File: src/rtl/dff_bank_arbiter_pkg.sv
// Shared types and the round-robin pick helper for the flip-flop bank arbiter.
package dff_bank_arbiter_pkg;

    localparam int DEFAULT_N     = 4;
    localparam int DEFAULT_WIDTH = 8;
    localparam int MAX_N         = 8;
    localparam int MAX_IDW       = 3;

    typedef enum logic {
        IDLE   = 1'b0,
        LOCKED = 1'b1
    } state_t;

    typedef struct packed {
        logic               valid;
        logic [MAX_IDW-1:0] idx;
    } pick_t;

    // First set bit of vec scanning upward from ptr, wrapping at n.
    function automatic pick_t rr_pick(input logic [MAX_N-1:0]   vec,
                                      input logic [MAX_IDW-1:0] ptr,
                                      input int unsigned        n);
        pick_t              r;
        logic [MAX_IDW-1:0] cand;
        r = '0;
        for (int unsigned off = 0; off < MAX_N; off++) begin
            cand = MAX_IDW'((32'(ptr) + off) % n);
            if (!r.valid && off < n && vec[cand]) begin
                r.valid = 1'b1;
                r.idx   = cand;
            end
        end
        return r;
    endfunction

endpackage

File: src/rtl/dff_bank_arbiter_dff_reg.sv
// Shared WIDTH-bit storage register with synchronous reset and load enable.
module dff_reg #(
    parameter int WIDTH = 8
) (
    input  logic             clk,
    input  logic             reset,
    input  logic             en,
    input  logic [WIDTH-1:0] d,
    output logic [WIDTH-1:0] q,
    output logic [WIDTH-1:0] qbar
);

    always_ff @(posedge clk) begin
        if (reset)
            q <= '0;
        else if (en)
            q <= d;
    end

    assign qbar = ~q;

endmodule

File: src/rtl/dff_bank_arbiter.sv
// Round-robin arbiter granting N requesters write access to one shared register,
// with an optional lock that keeps ownership across back-to-back writes.
module dff_bank_arbiter
    import dff_bank_arbiter_pkg::*;
#(
    parameter int N     = DEFAULT_N,
    parameter int WIDTH = DEFAULT_WIDTH,
    parameter int IDW   = $clog2(N)
) (
    input  logic               clk,
    input  logic               reset,
    input  logic [N-1:0]       req,
    input  logic [N-1:0]       lock,
    input  logic [N*WIDTH-1:0] wdata,
    output logic [N-1:0]       gnt,
    output logic [IDW-1:0]     owner,
    output logic               busy,
    output logic [WIDTH-1:0]   Q,
    output logic [WIDTH-1:0]   Qbar
);

    state_t         state, state_next;
    logic [N-1:0]   eligible, gnt_next;
    logic [IDW-1:0] rr_ptr, ptr_next, owner_next, sel, k;
    pick_t          pick;

    // Mask the current grantee so a req still held on its grant cycle is not re-granted.
    assign eligible = req & ~gnt;
    assign pick     = rr_pick(MAX_N'(eligible), MAX_IDW'(rr_ptr), N);
    assign k        = IDW'(pick.idx);
    assign busy     = (state == LOCKED);

    always_ff @(posedge clk) begin
        // NOTE: registers use non-blocking assignments so every flop samples pre-edge values.
        if (reset)
            state <= IDLE;
        else
            state <= state_next;
    end

    always_comb begin
        // NOTE: default every comb output first so no path leaves it unassigned (no latch).
        state_next = state;
        case (state)
            IDLE:    if (pick.valid && lock[k]) state_next = LOCKED;
            LOCKED:  if (!req[owner] || !lock[owner]) state_next = IDLE;
            default: state_next = IDLE;
        endcase
    end

    always_comb begin
        gnt_next   = '0;
        sel        = owner;
        owner_next = owner;
        ptr_next   = rr_ptr;
        case (state)
            IDLE: begin
                if (pick.valid) begin
                    gnt_next[k] = 1'b1;
                    sel         = k;
                    owner_next  = k;
                    ptr_next    = (k == IDW'(N-1)) ? '0 : k + 1'b1;
                end
            end
            LOCKED: begin
                if (req[owner]) gnt_next[owner] = 1'b1;
            end
            default: ;
        endcase
    end

    always_ff @(posedge clk) begin
        if (reset) begin
            gnt    <= '0;
            owner  <= '0;
            rr_ptr <= '0;
        end else begin
            gnt    <= gnt_next;
            owner  <= owner_next;
            rr_ptr <= ptr_next;
        end
    end

    // The register loads on the same edge that raises gnt.
    dff_reg #(.WIDTH(WIDTH)) u_reg (
        .clk  (clk),
        .reset(reset),
        .en   (|gnt_next),
        .d    (wdata[sel*WIDTH +: WIDTH]),
        .q    (Q),
        .qbar (Qbar)
    );

endmodule
File: config.mk
export PLATFORM = ihp-sg13g2
export DESIGN_NAME = dff_bank_arbiter
export DESIGN_NICKNAME = d
export VERILOG_FILES = /design/src/rtl/dff_bank_arbiter_pkg.sv /design/src/rtl/dff_bank_arbiter_dff_reg.sv /design/src/rtl/dff_bank_arbiter.sv
export SDC_FILE = /design/constraint.sdc
export NUM_CORES = 1
export LEC_CHECK = 0
export ABC_AREA = 1
export BUFFER_PORTS_ARGS = -buffer_cell sg13g2_buf_2
export CAP_MARGIN = 30
export CELL_PAD_IN_SITES_DETAIL_PLACEMENT = 1
export CELL_PAD_IN_SITES_GLOBAL_PLACEMENT = 2
export CORE_MARGIN = 20
export CORE_UTILIZATION = 31
export CTS_CLUSTER_SIZE = 8
export DETAILED_ROUTE_END_ITERATION = 10
export HOLD_SLACK_MARGIN = 0.12
export PLACE_DENSITY = 0.95
export SYNTH_ARGS = -nofsm -noshare
export SYNTH_HDL_FRONTEND = slang
export SYNTH_SLANG_ARGS = --single-unit
File: constraint.sdc
create_clock -name clk -period 3.9 [get_ports clk]
set_input_delay 0.195 -clock clk [delete_from_list [all_inputs] [get_ports clk]]
set_output_delay 0.195 -clock clk [all_outputs]
set_load 0.03 [all_outputs]
==> out/results.ini, run 1 <==
[clock_tree]
cts_buffer_depth = 2
cts-resized-gates = 0
cts.sinks = 17
post-cts-setup-buffer-count = 0
cts-buffers-inserted = 5
cts-root-buf = buf_4
clock_latency_ps = 190
htreeDepth = 2
cts_tree = built
clk_pin_slew_ps = 40
hold_buffers = 0

[timing]
max_freq_mhz = 467
fin_crit_ps = 2140
hold_viol = 0
min_period_over_period_pct = 54.9
finalSetupTns_ps = 0
rsz0062_at_grt = false
worst_pin_slew_ps = 320
setup-violations-final = 0
maxSlewViolCount = 0
max-slew-margin-rel_pct = 87.2
skew_ps = 5.47
drv_fanout = 0

[finish]
area_delta_synth_final_pct = 25.3
fin_area_sq_um = 3600
final.fill_count = 703
num_antenna_cells = 0
drive_gt1_share_pct = 25.4
nets = 387

[floorplanning]
io_pins = 65
start_util_pct = 33.0
die_h_um = 136
die_area_sq_um = 18600
nWellTaps = 0
placementRows = 24
core_area_sq_um = 8710
die_w_um = 136

[run_status]
status = finished clean

[global_routing]
grt_pass1_vias = 2016
grt_start_max_net_pins = 9
grt_overflow = 0
antenna_found_initial = 0
grt_pass1_wl_mm = 12.4
grt_usage_pct = 6.12

[placed_design]
dpl.hpwl_mm = 6.77
numPortBuffers = 64
dpl-instance-area_sq_um = 3510
gp_congestion = 0.557

[route]
firstDrtPassIters = 4
vias_per_cell = 5.24
totalWireLength_mm = 8.01
antenna_left = 0
num_vias = 1813
drt_iter0_markers = 74
drc_errors = 0
wl_per_cell_um = 23.2

[synth]
synth_top_cell_by_area = dfrbpq_1
synth_xor_area_share_pct = 0.505
ys_seq_area_share_pct = 29.0
ys_types = 25
syn_area_sq_um = 2880
ys.flop_type = dfrbpq_1
synth_top_cells_by_area = dfrbpq_1, nand3_1, nand2_1
synth-simple-area-share_pct = 54.8
syn_inst = 255
avgSynthCellArea_sq_um = 11.3
synth_comb_area_leader = simple AND/OR/NAND/NOR gates
synthMuxAreaShare_pct = 0
synth-compound-area-share_pct = 3.53
ys_seq_elements = 17
yosys_warnings = 1
yosysMostFrequentCell = nand2_1
synthTopCellsByCount = nand2_1, nand3_1, inv_1
yosys.area.top_type_share_pct = 29.0

[worst_setup_path]
critPathKind = flip-flop to flip-flop
crit_path_max_fanout = 8
cpMaxStageDelayCell = nand3_1
startpoint_type = flip-flop
endpoint_kind = flip-flop
required_ps = 3960
cp_data_arrival_time_ps = 2200
cpPeakStageDelay_ps = 280
cp_cell_sequence = buf_1, inv_8, nand3_1, nand2_1, inv_1, nand2_1, nor2_1, nand2_1, nand3_1, nand3_1, buf_1, buf_1, nand3b_1, nand3_1, nand2_1, nor2_1, nor2_1
path_buf_inv = 5
cp_top_family = simple AND/OR/NAND/NOR gates

[flow_run]
cap_viol_max_count = 0

[hold_path]
min_path_type = input port to flip-flop

tightest hold or removal path, stage by stage:
cell and delay, ps:
buf_2 60, inv_1 50, o21ai_1 60, a21oi_1 30
per-stage QoR:
stage / util [%] / setup slack, ps / hold WS [ps] / instances
2_1_floorplan: - / 2470 / 323 / 271
3_3_place_gp: 40.4 / 1970 / 343 / 338
3_5_place_dp: 40.4 / 1860 / 370 / 338
4_1_cts: 41.4 / 1790 / 234 / 346
5_1_grt: 41.4 / 1540 / 239 / 346
6_report: 41.4 / 1760 / 237 / 346
area by class of cell:
class	count	area, sq um	share of cell area (%)
clock inverter	3	16.3	0.453
multi-input combinational	194	1690	47.0
sequential	17	833	23.1
inverter	36	212	5.89
timing repair buffer	74	653	18.1
tie	17	123	3.42
clock buffer	5	72.6	2.01
cells by family after synthesis:
| family | after synthesis |
|---|---|
| AOI/OAI and AO/OA | 10 |
| xor gates and xnor gates | 1 |
| buffers and inverters | 43 |
| DFF | 17 |
| other | 1 |
| and+or+nand+nor | 183 |
metal layers:
metal / track usage, % / routed length (um)
Metal5: 0 / 0
Metal2: 14.5 / 4080
Metal3: 10.2 / 3780
Metal4: 0.232 / 153
cells in the final DEF (no fill, tap or decap):
cell	n
o21ai_1	2
xnor2_1	1
buf_1	10
buf_4	5
nand3_1	55
inv_8	1
nand2_1	58
nand4_1	1
a21oi_2	1
nand2b_1	15
a21oi_1	4
a22oi_1	3
buf_2	64
nor2_1	28
nand2b_2	4
inv_2	2
inv_1	36
nand2_2	6
nor2b_1	3
tiehi	17
dfrbpq_1	17
nor2_2	5
nand3b_1	8
sequential cells by signal (all words and copies together), names as in the netlist:
register,cells
busy,1
gnt,4
owner,2
rr_ptr,2
u_reg.q,8
final timing paths:
| check | slack, ps | startpoint | cells after the start | to |
|---|---|---|---|---|
| max reg2reg | 1760 | rr_ptr[0] | 17 | u_reg.q[7] |
| min reg2reg | 390 | rr_ptr[0] | 2 | rr_ptr[0] |
| max | 1760 | rr_ptr[0] | 17 | u_reg.q[7] |
| min | 240 | reset | 4 | rr_ptr[0] |
Power of run 1 is left out: the tool's default activity adds up to more than one toggle a clock period on the data nets, which glitch-free logic cannot reach.
==> run 2, diff against run 1 <==
ABC_AREA = 0   (was 1)
CORE_UTILIZATION = 29   (was 31)
PLACE_DENSITY = 0.89   (was 0.95)
clock period = 2 ns   (was 3.9 ns; I/O delays follow)
==> out/results.ini, run 2 <==
[timing]
setup-violations-final = 0  ; unchanged
worst_pin_slew_ps = 428  ; was 320 ps
maxSlewViolCount = 0  ; unchanged
max_freq_mhz = 657  ; was 467 MHz
hold_viol = 0  ; unchanged
max-slew-margin-rel_pct = 82.9  ; was 87.2%
min_period_over_period_pct = 76.1  ; was 54.9%
fin_crit_ps = 1520  ; was 2140 ps
drv_fanout = 0  ; unchanged
holdWs_ps = 185  ; was 237 ps
finalSetupTns_ps = 0  ; unchanged
skew_ps = 5.09  ; was 5.47 ps
rsz0062_at_grt = false  ; unchanged

[floorplanning]
core_area_sq_um = 8580  ; was 8710 sq um
die_h_um = 135  ; was 136 um
io_pins = 65  ; unchanged
nWellTaps = 0  ; unchanged
placementRows = 24  ; unchanged
die_w_um = 135  ; was 136 um
die_area_sq_um = 18200  ; was 18600 sq um
start_util_pct = 30.5  ; was 33.0%

[finish]
final_cell_mix = buf_2, inv_1, a21oi_1  ; was buf_2, nand2_1, nand3_1
top_regs = u_reg.q (8), gnt (4)  ; unchanged
mostFrequentLayoutCell = buf_2  ; unchanged
largest_register = u_reg.q  ; unchanged
drive_gt1_share_pct = 26.0  ; was 25.4%
final_util_pct = 39.2  ; was 41.4%
layout.cells.non_filler = 289  ; was 346
nets = 330  ; was 387
largest_register_ffs = 8  ; unchanged
num_antenna_cells = 0  ; unchanged
area_delta_synth_final_pct = 28.6  ; was 25.3%

[clock_tree]
cts-resized-gates = 0  ; unchanged
cts_buffer_depth = 2  ; unchanged
post-cts-setup-buffer-count = 0  ; unchanged
cts-root-buf = buf_4  ; unchanged
htreeDepth = 2  ; unchanged
cts_tree = built  ; unchanged
clock_latency_ps = 190  ; about the same
cts.sinks = 17  ; unchanged
hold_buffers = 0  ; unchanged
clk_pin_slew_ps = 40  ; about the same
cts-buffers-inserted = 5  ; unchanged

[global_routing]
grt_overflow = 0  ; unchanged
grt_pass1_wl_mm = 11.4  ; was 12.4 mm
grt_start_max_net_pins = 9  ; unchanged
grt_usage_pct = 5.64  ; was 6.12%
antenna_found_initial = 0  ; unchanged
grt_pass1_vias = 1726  ; was 2016

[run_status]
status = finished clean  ; unchanged

[placed_design]
gp_congestion = 0.515  ; was 0.557
numPortBuffers = 64  ; unchanged
dp.cells = 281  ; was 338
dpl.hpwl_mm = 6.21  ; was 6.77 mm

[pwr]
ir_drop_mv = 3.68
leakage_nw = 311
powerDensity_nw_per_um2 = 532
p_total_w = 0.00179

[worst_setup_path]
required_ps = 2060  ; was 3960 ps
cp_cell_sequence = nand3b_1, and3_1, o21ai_1, buf_1, buf_1, a21oi_1, o21ai_1, nand3_1  ; was buf_1, inv_8, nand3_1, nand2_1, inv_1, nand2_1, nor2_1, nand2_1, nand3_1, nand3_1, buf_1, buf_1, nand3b_1, nand3_1, nand2_1, nor2_1, nor2_1
cpPeakStageDelay_ps = 240  ; was 280 ps
cpMaxStageDelayCell = dfrbpq_1  ; was nand3_1
critPathKind = flip-flop to flip-flop  ; unchanged
startpoint_type = flip-flop  ; unchanged
crit_path_max_fanout = 8  ; unchanged
cp_data_arrival_time_ps = 1580  ; was 2200 ps
endpoint_kind = flip-flop  ; unchanged

[route]
drc_errors = 0  ; unchanged
wl_per_cell_um = 25.7  ; was 23.2 um
antenna_left = 0  ; unchanged
totalWireLength_mm = 7.42  ; was 8.01 mm
num_vias = 1641  ; was 1813
drt_iter0_markers = 123  ; was 74
vias_per_cell = 5.68  ; was 5.24
firstDrtPassIters = 4  ; unchanged

[synth]
syn_inst = 201  ; was 255
ys_seq_elements = 17  ; unchanged
synth_top_cells_by_area = dfrbpq_1, a21oi_1, o21ai_1  ; was dfrbpq_1, nand3_1, nand2_1
yosys.area.top_type_share_pct = 31.9  ; was 29.0%
avgSynthCellArea_sq_um = 13.0  ; was 11.3 sq um
synth_top_cell_by_area = dfrbpq_1  ; unchanged
ys.flop_type = dfrbpq_1  ; unchanged
synthTopCellsByCount = inv_1, a21oi_1, o21ai_1  ; was nand2_1, nand3_1, inv_1
syn_area_sq_um = 2610  ; was 2880 sq um
yosys_warnings = 1  ; unchanged
ys_seq_area_share_pct = 31.9  ; was 29.0%
yosysMostFrequentCell = inv_1  ; was nand2_1
ys_types = 26  ; was 25

[flow_run]
cap_viol_max_count = 0  ; unchanged

[hold_path]
min_path_type = input port to flip-flop  ; unchanged

-- run 2: changes by cell type after synthesis, sizes merged, moves of 15 or more --
cell and change:
nand2 -58, nand3 -33, nor2 -27, o21ai +23, a21oi +21, and3 +15
nand2b -15
-- run 2: path summary, 6_finish.rpt --
| path | startpoint | endpoint | slack, ps | cells past startpoint |
|---|---|---|---|---|
| max | rr_ptr[1] | u_reg.q[4] | 480 | 8 |
| min | wdata[17] | u_reg.q[1] | 180 | 3 |
| max reg2reg | rr_ptr[1] | u_reg.q[4] | 480 | 8 |
| min reg2reg | u_reg.q[7] | u_reg.q[7] | 330 | 2 |
-- run 2: final cells by class --
cell class	count	area, sq um
Sequential cell	17	833
Fill cell	678	5220
Clock inverter	3	16.3
Clock buffer	5	72.6
Tie cell	17	123
Inverter	28	152
Timing Repair Buffer	79	689
Multi-Input combinational cell	140	1470
-- run 2: cell families (layout without fill, tap and decap cells) --
| kind of cell | Yosys count | after routing | synth area share [%] |
|---|---|---|---|
| buf+inv | 43 | 115 | 11.5 |
| compound gates | 66 | 66 | 25.0 |
| other cells | 1 | 17 | 0.278 |
| flops | 17 | 17 | 31.9 |
| xor+xnor | 1 | 1 | 0.556 |
| simple gates | 71 | 71 | 27.9 |
| mux | 2 | 2 | 2.92 |
-- run 2: stage by stage --
stage	setup WS, ps	cell area (sq um)
final	477	3360
after detailed placement	488	3270
after global placement	549	3270
after CTS	468	3360
after global routing	317	3360
after floorplan	779	2730
-- run 2: per-layer routing --
metal / vias to the layer above / track usage, % / wire, um
Metal2: 730 / 15.6 / 4440
Metal3: 34 / 7.97 / 2840
Metal4: 0 / 0 / 138
Metal5: - / 0 / 0
Metal1: 877 / - / -
-- run 2: power breakdown --
group,internal (W),switching [W]
sequential,0.000616,0.0000672
combinational,0.000348,0.000573
clock,0.0000964,0.0000879
-- run 2: critical path: cells and delay by family, from the launching register on --
| family | cells | cell delay, ps |
|---|---|---|
| AOI/OAI and AO/OA | 3 | 410 |
| DFF | 1 | 240 |
| buffers and inverters | 2 | 400 |
| and+or+nand+nor | 3 | 360 |
No activity file was read; power rests on OpenSTA's default activity.
